### config.mk
export PLATFORM = asap7
export DESIGN_NAME = stopwatch_lap
export DESIGN_NICKNAME = d
export VERILOG_FILES = /design/src/rtl/stopwatch_lap.sv
export SDC_FILE = /design/constraint.sdc
export NUM_CORES = 1
export LEC_CHECK = 0
export ABC_AREA = 1
export BUFFER_PORTS_ARGS = -buffer_cell BUFx4_ASAP7_75t_R
export CORE_UTILIZATION = 38
export CORNER = BC
export CTS_CLUSTER_DIAMETER = 8
export DETAILED_ROUTE_END_ITERATION = 16
export PLACE_DENSITY_LB_ADDON = 0.15
export SLEW_MARGIN = 10
export SYNTH_ARGS = -nofsm -noshare
export SYNTH_HDL_FRONTEND = slang
export SYNTH_SLANG_ARGS = --single-unit
### constraint.sdc
# times in ps, capacitances in fF
create_clock -name clk -period 280 [get_ports clk]
set_clock_uncertainty 5 [all_clocks]
set_input_delay 28 -clock clk [delete_from_list [all_inputs] [get_ports clk]]
set_output_delay 28 -clock clk [all_outputs]
set_load 0.5 [all_outputs]
### src/rtl/stopwatch_lap.sv
// Stopwatch with lap freeze, preset load and up/down counting.
// Live time and lap snapshot are held as BCD mm:ss.cc; the display is registered.
module stopwatch_lap #(
    parameter int TICK_DIV = 500000,
    parameter int MIN_MAX  = 60
) (
    input  logic        clk,
    input  logic        rst_n,
    input  logic        start_stop_p,
    input  logic        lap_p,
    input  logic        load_p,
    input  logic        dir_down,
    input  logic [6:0]  preset_min,
    input  logic [5:0]  preset_sec,
    output logic [23:0] disp_bcd,
    output logic        running,
    output logic        lap_active,
    output logic        tick,
    output logic        done
);

    localparam int              PW         = $clog2(TICK_DIV);
    localparam logic [PW-1:0]   PRESC_LAST = PW'(TICK_DIV - 1);
    localparam logic [3:0]      MAX_MT     = 4'((MIN_MAX - 1) / 10);
    localparam logic [3:0]      MAX_MU     = 4'((MIN_MAX - 1) % 10);
    localparam logic [6:0]      MIN_LAST   = 7'(MIN_MAX - 1);

    typedef struct packed {
        logic [3:0] mt;
        logic [3:0] mu;
        logic [3:0] st;
        logic [3:0] su;
        logic [3:0] ct;
        logic [3:0] cu;
    } bcd_time_t;

    typedef enum logic {ST_STOP, ST_RUN} state_t;

    state_t        state_q, state_d;
    bcd_time_t     live_q, live_d, snap_q, snap_d, preset_t;
    logic [PW-1:0] presc_q, presc_d;
    logic          lap_q, lap_d, dir_q, dir_d;
    logic [23:0]   disp_q;
    logic          live_zero, live_one, start_ok;
    logic [6:0]    min_sat;
    logic [5:0]    sec_sat;

    function automatic bcd_time_t time_inc(input bcd_time_t t);
        bcd_time_t r;
        r = t;
        if (t.cu != 4'd9) r.cu = t.cu + 4'd1;
        else begin
            r.cu = 4'd0;
            if (t.ct != 4'd9) r.ct = t.ct + 4'd1;
            else begin
                r.ct = 4'd0;
                if (t.su != 4'd9) r.su = t.su + 4'd1;
                else begin
                    r.su = 4'd0;
                    if (t.st != 4'd5) r.st = t.st + 4'd1;
                    else begin
                        r.st = 4'd0;
                        if (t.mt == MAX_MT && t.mu == MAX_MU) begin
                            r.mt = 4'd0;
                            r.mu = 4'd0;
                        end else if (t.mu != 4'd9) r.mu = t.mu + 4'd1;
                        else begin
                            r.mu = 4'd0;
                            r.mt = t.mt + 4'd1;
                        end
                    end
                end
            end
        end
        return r;
    endfunction

    // Only called on a non-zero time, so the minute tens never underflow.
    function automatic bcd_time_t time_dec(input bcd_time_t t);
        bcd_time_t r;
        r = t;
        if (t.cu != 4'd0) r.cu = t.cu - 4'd1;
        else begin
            r.cu = 4'd9;
            if (t.ct != 4'd0) r.ct = t.ct - 4'd1;
            else begin
                r.ct = 4'd9;
                if (t.su != 4'd0) r.su = t.su - 4'd1;
                else begin
                    r.su = 4'd9;
                    if (t.st != 4'd0) r.st = t.st - 4'd1;
                    else begin
                        r.st = 4'd5;
                        if (t.mu != 4'd0) r.mu = t.mu - 4'd1;
                        else begin
                            r.mu = 4'd9;
                            r.mt = t.mt - 4'd1;
                        end
                    end
                end
            end
        end
        return r;
    endfunction

    assign live_zero = (live_q == bcd_time_t'(24'h000000));
    assign live_one  = (live_q == bcd_time_t'(24'h000001));
    assign start_ok  = !(dir_down && live_zero);

    always_comb begin
        min_sat  = (preset_min > MIN_LAST) ? MIN_LAST : preset_min;
        sec_sat  = (preset_sec > 6'd59) ? 6'd59 : preset_sec;
        preset_t = '{mt: 4'(min_sat / 7'd10), mu: 4'(min_sat % 7'd10),
                     st: 4'(sec_sat / 6'd10), su: 4'(sec_sat % 6'd10),
                     ct: 4'd0, cu: 4'd0};
    end

    // NOTE: sequential state uses <= so every register samples pre-edge values.
    always_ff @(posedge clk or negedge rst_n) begin
        if (!rst_n) state_q <= ST_STOP;
        else        state_q <= state_d;
    end

    // NOTE: every output gets a default first, so no path can infer a latch.
    always_comb begin
        state_d = state_q;
        case (state_q)
            ST_STOP: if (start_stop_p && start_ok)  state_d = ST_RUN;
            ST_RUN:  if (start_stop_p || done)      state_d = ST_STOP;
            default: state_d = ST_STOP;
        endcase
    end

    always_comb begin
        running    = (state_q == ST_RUN);
        lap_active = lap_q;
        tick       = running && (presc_q == PRESC_LAST);
        done       = tick && dir_q && live_one;
    end

    // Tick is applied before pulse handling, so a stop in the tick cycle still counts it.
    always_comb begin
        live_d  = live_q;
        snap_d  = snap_q;
        lap_d   = lap_q;
        presc_d = presc_q;
        dir_d   = dir_q;
        if (running) presc_d = tick ? '0 : presc_q + 1'b1;
        if (tick)    live_d  = dir_q ? time_dec(live_q) : time_inc(live_q);
        if (start_stop_p) begin
            if (!running && start_ok) dir_d = dir_down;
        end else if (lap_p) begin
            if (running) begin
                lap_d = !lap_q;
                if (!lap_q) snap_d = live_q;
            end else if (lap_q) begin
                lap_d = 1'b0;
            end else begin
                live_d  = '0;
                presc_d = '0;
            end
        end else if (load_p && !running) begin
            live_d  = preset_t;
            presc_d = '0;
        end
    end

    always_ff @(posedge clk or negedge rst_n) begin
        if (!rst_n) begin
            live_q  <= '0;
            snap_q  <= '0;
            lap_q   <= 1'b0;
            presc_q <= '0;
            dir_q   <= 1'b0;
            disp_q  <= '0;
        end else begin
            live_q  <= live_d;
            snap_q  <= snap_d;
            lap_q   <= lap_d;
            presc_q <= presc_d;
            dir_q   <= dir_d;
            disp_q  <= lap_q ? snap_q : live_q;
        end
    end

    assign disp_bcd = disp_q;

endmodule

---- Word level (Yosys, flattened, before mapping) ----
Index checks and enable logic that the tools add are counted.
word-level totals
  bits in registers ....................... 94
  output and inout port bits .............. 28
  input port bits ......................... 19
cells by class
  mux-type cells .......................... 42
  reductions and logical operators ........ 21
  add/subtract/negate cells ............... 13
  equal/unequal tests ..................... 9
  order comparisons ....................... 2
  div/mod/pow operators ................... 4
  bitwise logic cells ..................... 2
operators with widths
  kind                                                  number
  two-way mux 24 bit                                    8
  two-way mux 19 bit                                    7
  two-way mux 4 bit                                     12
  two-way mux 20 bit                                    2
  two-way mux 16 bit                                    2
  adder 4 x 1 -> 4 bit, second input constant           6
  equality test 24 x 1 -> 1 bit, second input constant  1
  logical NOT 24 bit                                    1
  two-way mux 12 bit                                    2
  two-way mux 8 bit                                     3
  subtractor 4 x 1 -> 4 bit, second input constant      6
  nonzero test 4 bit                                    5
  adder 19 x 1 -> 19 bit, second input constant         1
  equality test 19 bit, second input constant           1
  != test 4 bit, second input constant                  4
  logical AND 1 bit                                     8
  divider 7 x 4 -> 7 bit, second input constant         1
  > comparator 7 x 6 -> 1 bit, second input constant    1
  modulo 7 x 4 -> 7 bit, second input constant          1
  two-way mux 7 bit                                     1
  divider 6 x 4 -> 6 bit, second input constant         1
  > comparator 6 bit, second input constant             1
  modulo 6 x 4 -> 6 bit, second input constant          1
  two-way mux 6 bit                                     1
  10 further kinds                                      16

---- Logic depth before layout (Yosys ltp) ----
Gate-level depths: netlist of the first run.
  depth after elaboration ................. 13
  gate-level depth with buffers ........... 12

---- Worst setup path after synthesis of the first run ----
No wires, ideal clock.
  path type ............................... register to register
  start ................................... reg live_q[0] (netlist bit)
  end ..................................... reg live_q[21] (netlist bit)
  stages on the path, launching flop included .. 12
  library setup time ...................... 15.0 ps
  arrival time ............................ 208.8 ps
  data required time ...................... 260.0 ps
  slack ................................... 51.2 ps
  path through ............................ DFFASRHQNx1 > AND3x1 > NAND2x2 > INVx2 > NAND2x2 > NOR2x2 > NAND2x2 > NAND2x2 > NAND2x2 > OA21x2 > OAI21x1 > NAND2x1
RTL lines
  element                 line  text
  start, declared         40    bcd_time_t live_q, live_d, snap_q, snap_d, preset_t;
  start signal, assigned  177   live_q <= live_d;

---- Final worst setup path of the first run ----
  start ................................... reg state_q, in the netlist running
  end ..................................... out done
on the way
  cells in the longest elaborated chain, start to end .. 3
RTL lines
  element                         line  text
  start, declared                 39    state_t state_q, state_d;
  start signal, assigned          121   else state_q <= state_d;
  logical AND 1 bit               137   tick = running && (presc_q == PRESC_LAST);
  logical AND 1 bit (2 in a row)  138   done = tick && dir_q && live_one;
  end, declared                   19    output logic done
No other way between the ends.

==> out/metrics.cfg, run 1 <==
[outcome]
status=complete, but fails checks
violations=hold timing

[yosys]
ys.warnings.count=1
ys_seq_area_share_pct=37.6
synth-main-ff-cell=DFFASRHQNx1
avgSynthCellArea_um2=0.125
ys_ff_latch=94
synth.distinct_cells=36
ys_async_sr_fraction_pct=100
syn_inst=756
synth_area_um2=94.7

[sta]
setup_violations=0
min_period_ps=271
slew_headroom_pct=15.5
setup_slack_ps=8.77
min_period_over_period_pct=96.9
rsz0062_at_grt=false
setup_tns_ps=0
fmaxAchievable_mhz=3690
report.final.slew_viol_count=0
worst_hold_slack_ps=-3.10
finalHoldViolCount=1
worst_pin_slew_ps=270

[route]
final_antenna_net_count=0
routed-wl-m4_um=104
vias_per_cell=6.36
routed_wl_um=1850
drt-m2-wl_um=824
vias=6585
wire_per_inst_um=1.79
drcViolationCount=0
first_pass_iters=4
drtIter0Drc=119
wl_m3_um=901

[flow_run]
drv_cap=0

[cells_and_area]
fillers=1348
final_layout_size_suffix_gt1_share_pct=25.1
finalNonFillerCells=1035
diodes=0
fin_util_pct=44.5
final_area_um2=109
syn_to_final_growth_pct=15.6
num-nets-final=933

[worst_setup_path]
worstPathRequired_ps=247
endpoint=done
regToRegStartpoint=live_q[0]
critPathBufInv=2
worstPathArrival_ps=238
rr_endpoint=live_q[17]
path_common_cell=AND3x4
cp-start-kind=flop
cp_cell_sequence=NOR2x2, AND3x4, NAND2x2, INVx1, AND3x4, AND4x2, BUFx4
crit_path_end_kind=primary output
critPathLaunch=running
path_delay_family=simple AND/OR/NAND/NOR gates
slowest_stage=DFFASRHQNx1
path_max_fanout=5
path_depth=7
cp_slowest_stage_delay_ps=52
worstSetupPathType=flop to primary output
rr_worst_depth=12
regToRegSetupSlack_ps=28

[place]
place_congestion=0.538
hpwl_um=1380
dp.cells=1002
io_buffers=46
dp_slack_ps=30.4
place_area_um2=106

[floorplanning]
core_area_um2=246
fp.dieH_um=17.8
die_w_um=17.8
num_rows=58
die_area_um2=316
initial_core_util_pct=38.5
ioPinCount=47

[global_route]
track_usage_pct=7.12
grt_overflow=0
grt_max_degree=95
grt_pass1_vias=5924
grt_pass1_wl_um=2960

[worst_hold_path]
hp-class=input pin to async pin

[clock_network]
clkTransAtPathRegs_ps=24
clockBufferDepth=2
htreeDepth=3
clock_tree.root_cell=BUFx4
cts_num_sinks=94
cts_buffers=9
clk-insertion-delay-late_ps=51
cts_tree=done

[power]
p_per_area_nw_per_um2=18000
ir_drop_mv=5.38
p_leak_nw=56.7

==> through the flow <==
| step | power (mW) | hold WS (ps) |
|---|---|---|
| floorplan | 1.47 | 6.10 |
| global placement | 1.67 | 41.8 |
| detailed placement | 1.67 | 42.2 |
| CTS | 1.98 | 0.520 |
| global route | 2.05 | 0.545 |
| finish | 1.97 | -3.10 |
==> cell type report <==
class | count | area, um2 | area share [%]
flip-flops and latches | 94 | 35.6 | 32.6
inverters | 137 | 6.08 | 5.55
clock inverters | 5 | 0.700 | 0.639
multi-input cells | 496 | 50.6 | 46.2
tie cells | 94 | 4.11 | 3.76
well taps | 116 | 3.38 | 3.09
repair buffers | 82 | 7.76 | 7.09
clock buffers | 11 | 1.22 | 1.12
==> report_power, final <==
part	switching, mW	total [mW]	internal [mW]
clock	0.192	0.312	0.120
sequential	0.108	0.735	0.627
combinational	0.465	0.924	0.458
==> layer usage <==
metal	track usage, %	part of all wire (%)
M7	0	0
M6	0	0
M5	1.21	1.3
M4	1.47	5.6
M3	13.9	49
M2	18.3	44
==> cell families after synthesis <==
kind of cell / count (synthesis) / share of synthesized area (%)
buffers and inverters: 165 / 8.93
other: 1 / 0.0462
AO/OA/AOI/OAI: 200 / 22.5
AND/OR/NAND/NOR: 286 / 29.1
XOR/XNOR: 10 / 1.72
flip-flops: 94 / 37.6
==> Yosys cell counts, types with 2 or more instances <==
cell type	n	area share, %
OR4x1	10	1.1
AND5x1	3	0.37
NAND3x1	5	0.85
OA211x2	4	0.49
AND3x4	2	0.43
BUFx6f	4	0.62
OR5x1	2	0.25
AOI211x1	4	0.74
XOR2x2	7	1.2
OAI22x1	7	1.1
AND2x2	44	4.1
NAND2x1	84	7.8
AOI21x1	27	3.3
AND3x1	40	3.7
NOR2x1	58	5.4
AO21x1	66	6.1
NAND2x2	9	1.4
AOI22x1	2	0.31
OAI21x1	40	4.9
INVx1	132	6.1
AND4x1	11	1.2
NOR3x1	5	0.85
XOR2x1	2	0.37
OA21x2	47	5.1
INVx2	5	0.31
NOR2x2	10	1.5
DFFASRHQNx1	94	38
BUFx3	4	0.37
AO32x1	2	0.25
BUFx2	20	1.5
==> worst reg2reg max path, stage delays in order (launching register included) <==
cell         delay [ps]
DFFASRHQNx1          59
INVx2                11
AND3x1               28
NAND2x2              13
NOR2x2               13
NAND2x2              14
NOR2x2               25
NOR2x1               17
INVx1                12
NAND2x1              12
AOI21x1              13
OAI21x1              11
OAI21x1               6
==> layout by cell type, fill, tap and decap left out, types with 2 or more instances in the layout <==
master | netlist | routed
NOR2x1 | 58 | 58
AOI211x1 | 4 | 4
BUFx2 | 20 | 7
BUFx3 | 4 | 30
AND3x1 | 40 | 40
NAND2x2 | 9 | 9
INVx2 | 5 | 6
AND4x1 | 11 | 11
XOR2x2 | 7 | 7
DFFASRHQNx1 | 94 | 94
OR5x1 | 2 | 2
INVx5 | 0 | 2
OAI21x1 | 40 | 40
BUFx4 | 0 | 55
AND3x4 | 2 | 2
OA21x2 | 47 | 47
NOR2x2 | 10 | 10
AOI21x1 | 27 | 27
NOR3x1 | 5 | 5
INVx1 | 132 | 131
OA211x2 | 4 | 4
XOR2x1 | 2 | 2
INVx4 | 0 | 2
TIEHIx1 | 1 | 94
AO21x1 | 66 | 66
AND2x2 | 44 | 44
OR4x1 | 10 | 10
AOI22x1 | 2 | 2
AO32x1 | 2 | 2
AND5x1 | 3 | 3
OAI22x1 | 7 | 7
NAND3x1 | 5 | 5
NAND2x1 | 84 | 84
==> worst min path at each step <==
| stage | startpoint | end | slack, ps | cells past startpoint |
|---|---|---|---|---|
| 6_report | rst_n | presc_q[7] | -3 | 2 |
| 5_1_grt | preset_min[0] | live_q[16] | 0.5 | 3 |
| 4_1_cts | dir_down | dir_q | 0.5 | 3 |
| 3_5_place_dp | snap_q[5] | snap_q[5] | 42 | 2 |
| 3_3_place_gp | snap_q[8] | snap_q[8] | 42 | 2 |
| 2_1_floorplan | rst_n | dir_q | 6 | 0 |
==> flip-flops by register name (all words and copies together), names as in the netlist <==
register    cells
disp_bcd       24
live_q         24
snap_q         24
presc_q        19
dir_q           1
lap_active      1
running         1
==> repair_timing <==
item	4_1_cts	5_1_grt
gates cloned	0	0
resized for setup	1	0
setup buffers	8	3
endpoints found under the hold margin	4	4
pin swaps	1	0
setup endpoints to repair	1	1
hold buffers	4	2
Power figures use the tool's default switching activity.
==> run 2: changes to the inputs <==
==> constraint.sdc (replaced) <==
# times in ps, capacitances in fF
create_clock -name clk -period 280 [get_ports clk]
set_clock_uncertainty 5 [all_clocks]
set_input_delay 42 -clock clk [delete_from_list [all_inputs] [get_ports clk]]
set_output_delay 42 -clock clk [all_outputs]
set_load 0.5 [all_outputs]
==> run 2 against run 1 <==
The run now ends clean. Global-route usage grew 0.15 points. Combinational power grew 3.6%. Power rose by 0.41%. Setup slack lost 2.3 ps. Non-clock buffer count increased by 25. Die area is the same. Sequential power shrank 0.8%. Critical path depth shrank 1. Clock power is 6% lower. Sequential share of layout area fell by 0.67 points. Critical endpoint unchanged. Largest cell class unchanged.
==> out/metrics.cfg, run 2 (same netlist as run 1, synthesis figures left out) <==
[outcome]
status=completed

[floorplanning]
die_area_um2=316
fp.dieH_um=17.8
initial_core_util_pct=38.5
ioPinCount=47
die_w_um=17.8
num_rows=58
core_area_um2=246

[route]
top_layer_used=M5
final_antenna_net_count=0
routed_wl_um=1900
routed-wl-m4_um=113
vias_per_cell=6.40
wl_m3_um=908
vias=6789
wire_per_inst_um=1.79
first_pass_iters=4
drcViolationCount=0
drtIter0Drc=87
drt-m2-wl_um=836

[cells_and_area]
diodes=0
finalNonFillerCells=1060
num-nets-final=958
final_area_um2=112
multi_input_area_um2=50.6
final_cell_mix=INVx1, DFFASRHQNx1, TIEHIx1
regArea_um2=35.6
syn_to_final_growth_pct=18.0
final_layout_size_suffix_gt1_share_pct=27.8
final_common_cell=INVx1
fillers=1347

[sta]
finalHoldViolCount=0
min_period_ps=273
setup_violations=0
worst_pin_slew_ps=84.2
slew_headroom_pct=73.7
min_period_over_period_pct=97.7
report.final.slew_viol_count=0
fmaxAchievable_mhz=3660

[global_route]
grt_max_degree=42
track_usage_pct=7.27
grt_pass1_vias=6140
grt_pass1_wl_um=3010
grt_overflow=0

[clock_network]
clkTransAtPathRegs_ps=26
clockBufferDepth=2
clock_tree.root_cell=BUFx4
cts_num_sinks=94
cts_tree=done
clk-insertion-delay-late_ps=52
cts_buffers=9
htreeDepth=3

[place]
place_area_um2=107
hpwl_um=1420
place_congestion=0.538
io_buffers=46
dp.cells=1009

[worst_setup_path]
crit_path_end_kind=primary output
worstPathRequired_ps=233
worstPathArrival_ps=226
path_max_fanout=3
cp-start-kind=flop
worstSetupPathType=flop to primary output

[power]
p_per_area_nw_per_um2=17700
p_total_mw=1.98
p_leak_nw=59.9
ir_drop_mv=6.10

[worst_hold_path]
hp-class=input pin to flop

[flow_run]
drv_cap=0

-- run 2: layout make-up --
type,count,area share (%)
multi-input cells,496,45.2
flip-flops and latches,94,31.9
repair buffers,107,9.05
inverters,137,5.52
tie cells,94,3.68
well taps,116,3.03
clock buffers,11,0.952
clock inverters,5,0.639
-- run 2: power breakdown --
group | internal (mW) | switching (mW)
logic | 0.478 | 0.479
registers | 0.625 | 0.103
clock network | 0.101 | 0.192
total | 1.20 | 0.775
-- run 2: worst max-delay path, stage by stage (launching register included) --
cell	delay, ps
DFFASRHQNx1	49
INVx2	11
AND4x1	22
AND4x1	25
AND3x4	22
AND4x2	26
BUFx4	19
-- run 2: through the flow --
step	setup WS [ps]	utilization, %	TNS, ps	hold WS [ps]
after floorplan	51.2	-	0	20.1
after global placement	31.0	43.4	0	41.7
after detailed placement	26.8	43.4	0	42.2
after CTS	1.81	44.7	0	2.28
after global routing	-1.48	45.4	-1.48	1.14
final	6.52	45.4	0	3.63
-- run 2: routing by layer --
metal	vias to the layer above	global-route usage [%]
M7	-	0
M4	43	1.63
M5	0	1.72
M3	252	14.2
M6	0	0
M2	3785	18.2
M1	2709	-
-- run 2: worst paths after layout --
| check | start | end | slack [ps] | cells after the start |
|---|---|---|---|---|
| max | presc_q[13] | done | 7 | 6 |
| min | dir_down | dir_q | 4 | 2 |
| max reg2reg | live_q[0] | live_q[21] | 23 | 12 |
| min reg2reg | snap_q[9] | disp_bcd[9] | 42 | 2 |
| max in group asynchronous | rst_n | disp_bcd[12] | 182 | 4 |
| min in group asynchronous | rst_n | presc_q[8] | 10 | 3 |
-- run 2: repair_timing --
action,in CTS,in global routing
pin swaps,1,2
hold endpoints to repair,30,1
setup buffers,13,20
endpoints found under the setup margin,2,1
resized for setup,4,3
hold buffers,1,1
==> run 3: changes to the inputs <==
--- a/config.mk
+++ b/config.mk
@@ -6,8 +6,8 @@
 export NUM_CORES = 1
 export LEC_CHECK = 0
 export ABC_AREA = 1
-export BUFFER_PORTS_ARGS = -buffer_cell BUFx4_ASAP7_75t_R
-export CORE_UTILIZATION = 38
+export BUFFER_PORTS_ARGS = -buffer_cell BUFx2_ASAP7_75t_R
+export CORE_UTILIZATION = 45
 export CORNER = BC
 export CTS_CLUSTER_DIAMETER = 8
 export DETAILED_ROUTE_END_ITERATION = 16
==> run 3 against run 2 <==
Final cell count fell by 2.9%. Setup slack improved by 0.64 ps. Clock power increased by 14%. Clock-buffer cell count increased by 2. Via count shrank 1.3%. Highest routed layer unchanged. Power rose by 0.22%. Global-route usage up 1.3 points.
==> out/metrics.cfg, run 3 (same netlist as run 1, synthesis figures left out) <==
[outcome]
status=completed

[global_route]
grt_pass1_wl_um=3000
grt_pass1_vias=6293
grt_overflow=0
track_usage_pct=8.53
grt_max_degree=46

[clock_network]
clock_tree.root_cell=BUFx4
htreeDepth=3
cts_num_sinks=94
cts_tree=done
cts_buffers=9
clk-insertion-delay-late_ps=51
clockBufferDepth=2
clkTransAtPathRegs_ps=23

[floorplanning]
ioPinCount=47
core_area_um2=207
die_area_um2=272
die_w_um=16.5
initial_core_util_pct=45.7
num_rows=53
fp.dieH_um=16.5

[route]
vias=6703
drt-m2-wl_um=733
final_antenna_net_count=0
wire_per_inst_um=1.79
vias_per_cell=6.51
drtIter0Drc=140
first_pass_iters=3
routed_wl_um=1850
drcViolationCount=0
wl_m3_um=955
routed-wl-m4_um=125

[worst_setup_path]
cp_slowest_stage_delay_ps=48
rr_worst_depth=11
critPathLaunch=presc_q[15]
cp_cell_sequence=INVx2, AND4x1, AND4x1, AND3x4, AND4x2, BUFx2
regToRegStartpoint=live_q[0]
cp-start-kind=flop
worstPathRequired_ps=233
slowest_stage=DFFASRHQNx1
path_max_fanout=5
crit_path_end_kind=primary output
worstPathArrival_ps=226
worstSetupPathType=flop to primary output
path_common_cell=AND4x1

[cells_and_area]
diodes=0
finalNonFillerCells=1029
final_cell_mix=INVx1, DFFASRHQNx1, TIEHIx1
num-nets-final=937
final_layout_size_suffix_gt1_share_pct=25.9
syn_to_final_growth_pct=14.6
final_common_cell=INVx1
fillers=1147
final_area_um2=109
fin_util_pct=52.4

[power]
p_leak_nw=56.4
p_per_area_nw_per_um2=18300
p_total_mw=1.98
ir_drop_mv=5.16

[sta]
finalHoldViolCount=0
rsz0062_at_grt=false
min_period_ps=273
report.final.slew_viol_count=0
min_period_over_period_pct=97.4
worst_pin_slew_ps=107
fmaxAchievable_mhz=3670
setup_tns_ps=0
setup_violations=0
slew_headroom_pct=66.6

[place]
place_area_um2=105
io_buffers=46
place_congestion=0.549
dp.cells=993
hpwl_um=1410

[flow_run]
drv_cap=0

[worst_hold_path]
hp-class=input pin to async pin

## run 3: power breakdown
| group | switching [mW] | total (mW) | internal [mW] |
|---|---|---|---|
| Clock | 0.178 | 0.335 | 0.157 |
| Sequential | 0.107 | 0.732 | 0.626 |
| Combinational | 0.479 | 0.916 | 0.437 |
| Total | 0.764 | 1.98 | 1.22 |
## run 3: final cells by class
type,count,area (um2),share of cell area (%)
clock inverters,3,0.292,0.269
multi-input cells,496,50.6,46.6
inverters,137,6.14,5.66
repair buffers,86,7.00,6.45
tie cells,94,4.11,3.79
flip-flops and latches,94,35.6,32.8
clock buffers,13,1.68,1.55
well taps,106,3.09,2.85
## run 3: metrics by stage
step	worst slack, ps	hold slack (ps)
2_1_floorplan	51.2	20.1
3_3_place_gp	34.1	42.1
3_5_place_dp	31.2	42.2
4_1_cts	0.102	1.34
5_1_grt	0.153	0.0508
6_report	7.16	1.09
## run 3: worst max-delay path, delay by kind of cell (launching register included)
family	cells	cell delay (ps)
buffers and inverters	2	29
DFF	1	48
and+or+nand+nor	4	97
## run 3: repair_timing
| action | in CTS | in global routing |
|---|---|---|
| cloned | 0 | 0 |
| setup buffers | 6 | 12 |
| hold buffers | 1 | 1 |
| setup endpoints to repair | 1 | 1 |
| gates resized for setup | 2 | 3 |
| pin swaps | 1 | 1 |
| hold endpoints to repair | 1 | 1 |
## run 3: worst paths after layout
| kind | slack, ps | end |
|---|---|---|
| worst max register to register | 26 | live_q[16] |
| worst min register to register | 43 | snap_q[9] |
| worst max-delay path | 7 | done |
| min in group clk | 2 | live_q[8] |
| worst min-delay path | 1 | disp_bcd[5] |
| max in group asynchronous | 203 | live_q[12] |
## run 3: per-layer routing
layer / vias to the layer above / global-route usage (%) / share of wire [%]
M1: 2669 / - / -
M2: 3732 / 19.8 / 40
M3: 266 / 18.1 / 52
M4: 36 / 1.83 / 6.8
M5: 0 / 1.69 / 1.8
M6: 0 / 0 / 0
M7: - / 0 / 0
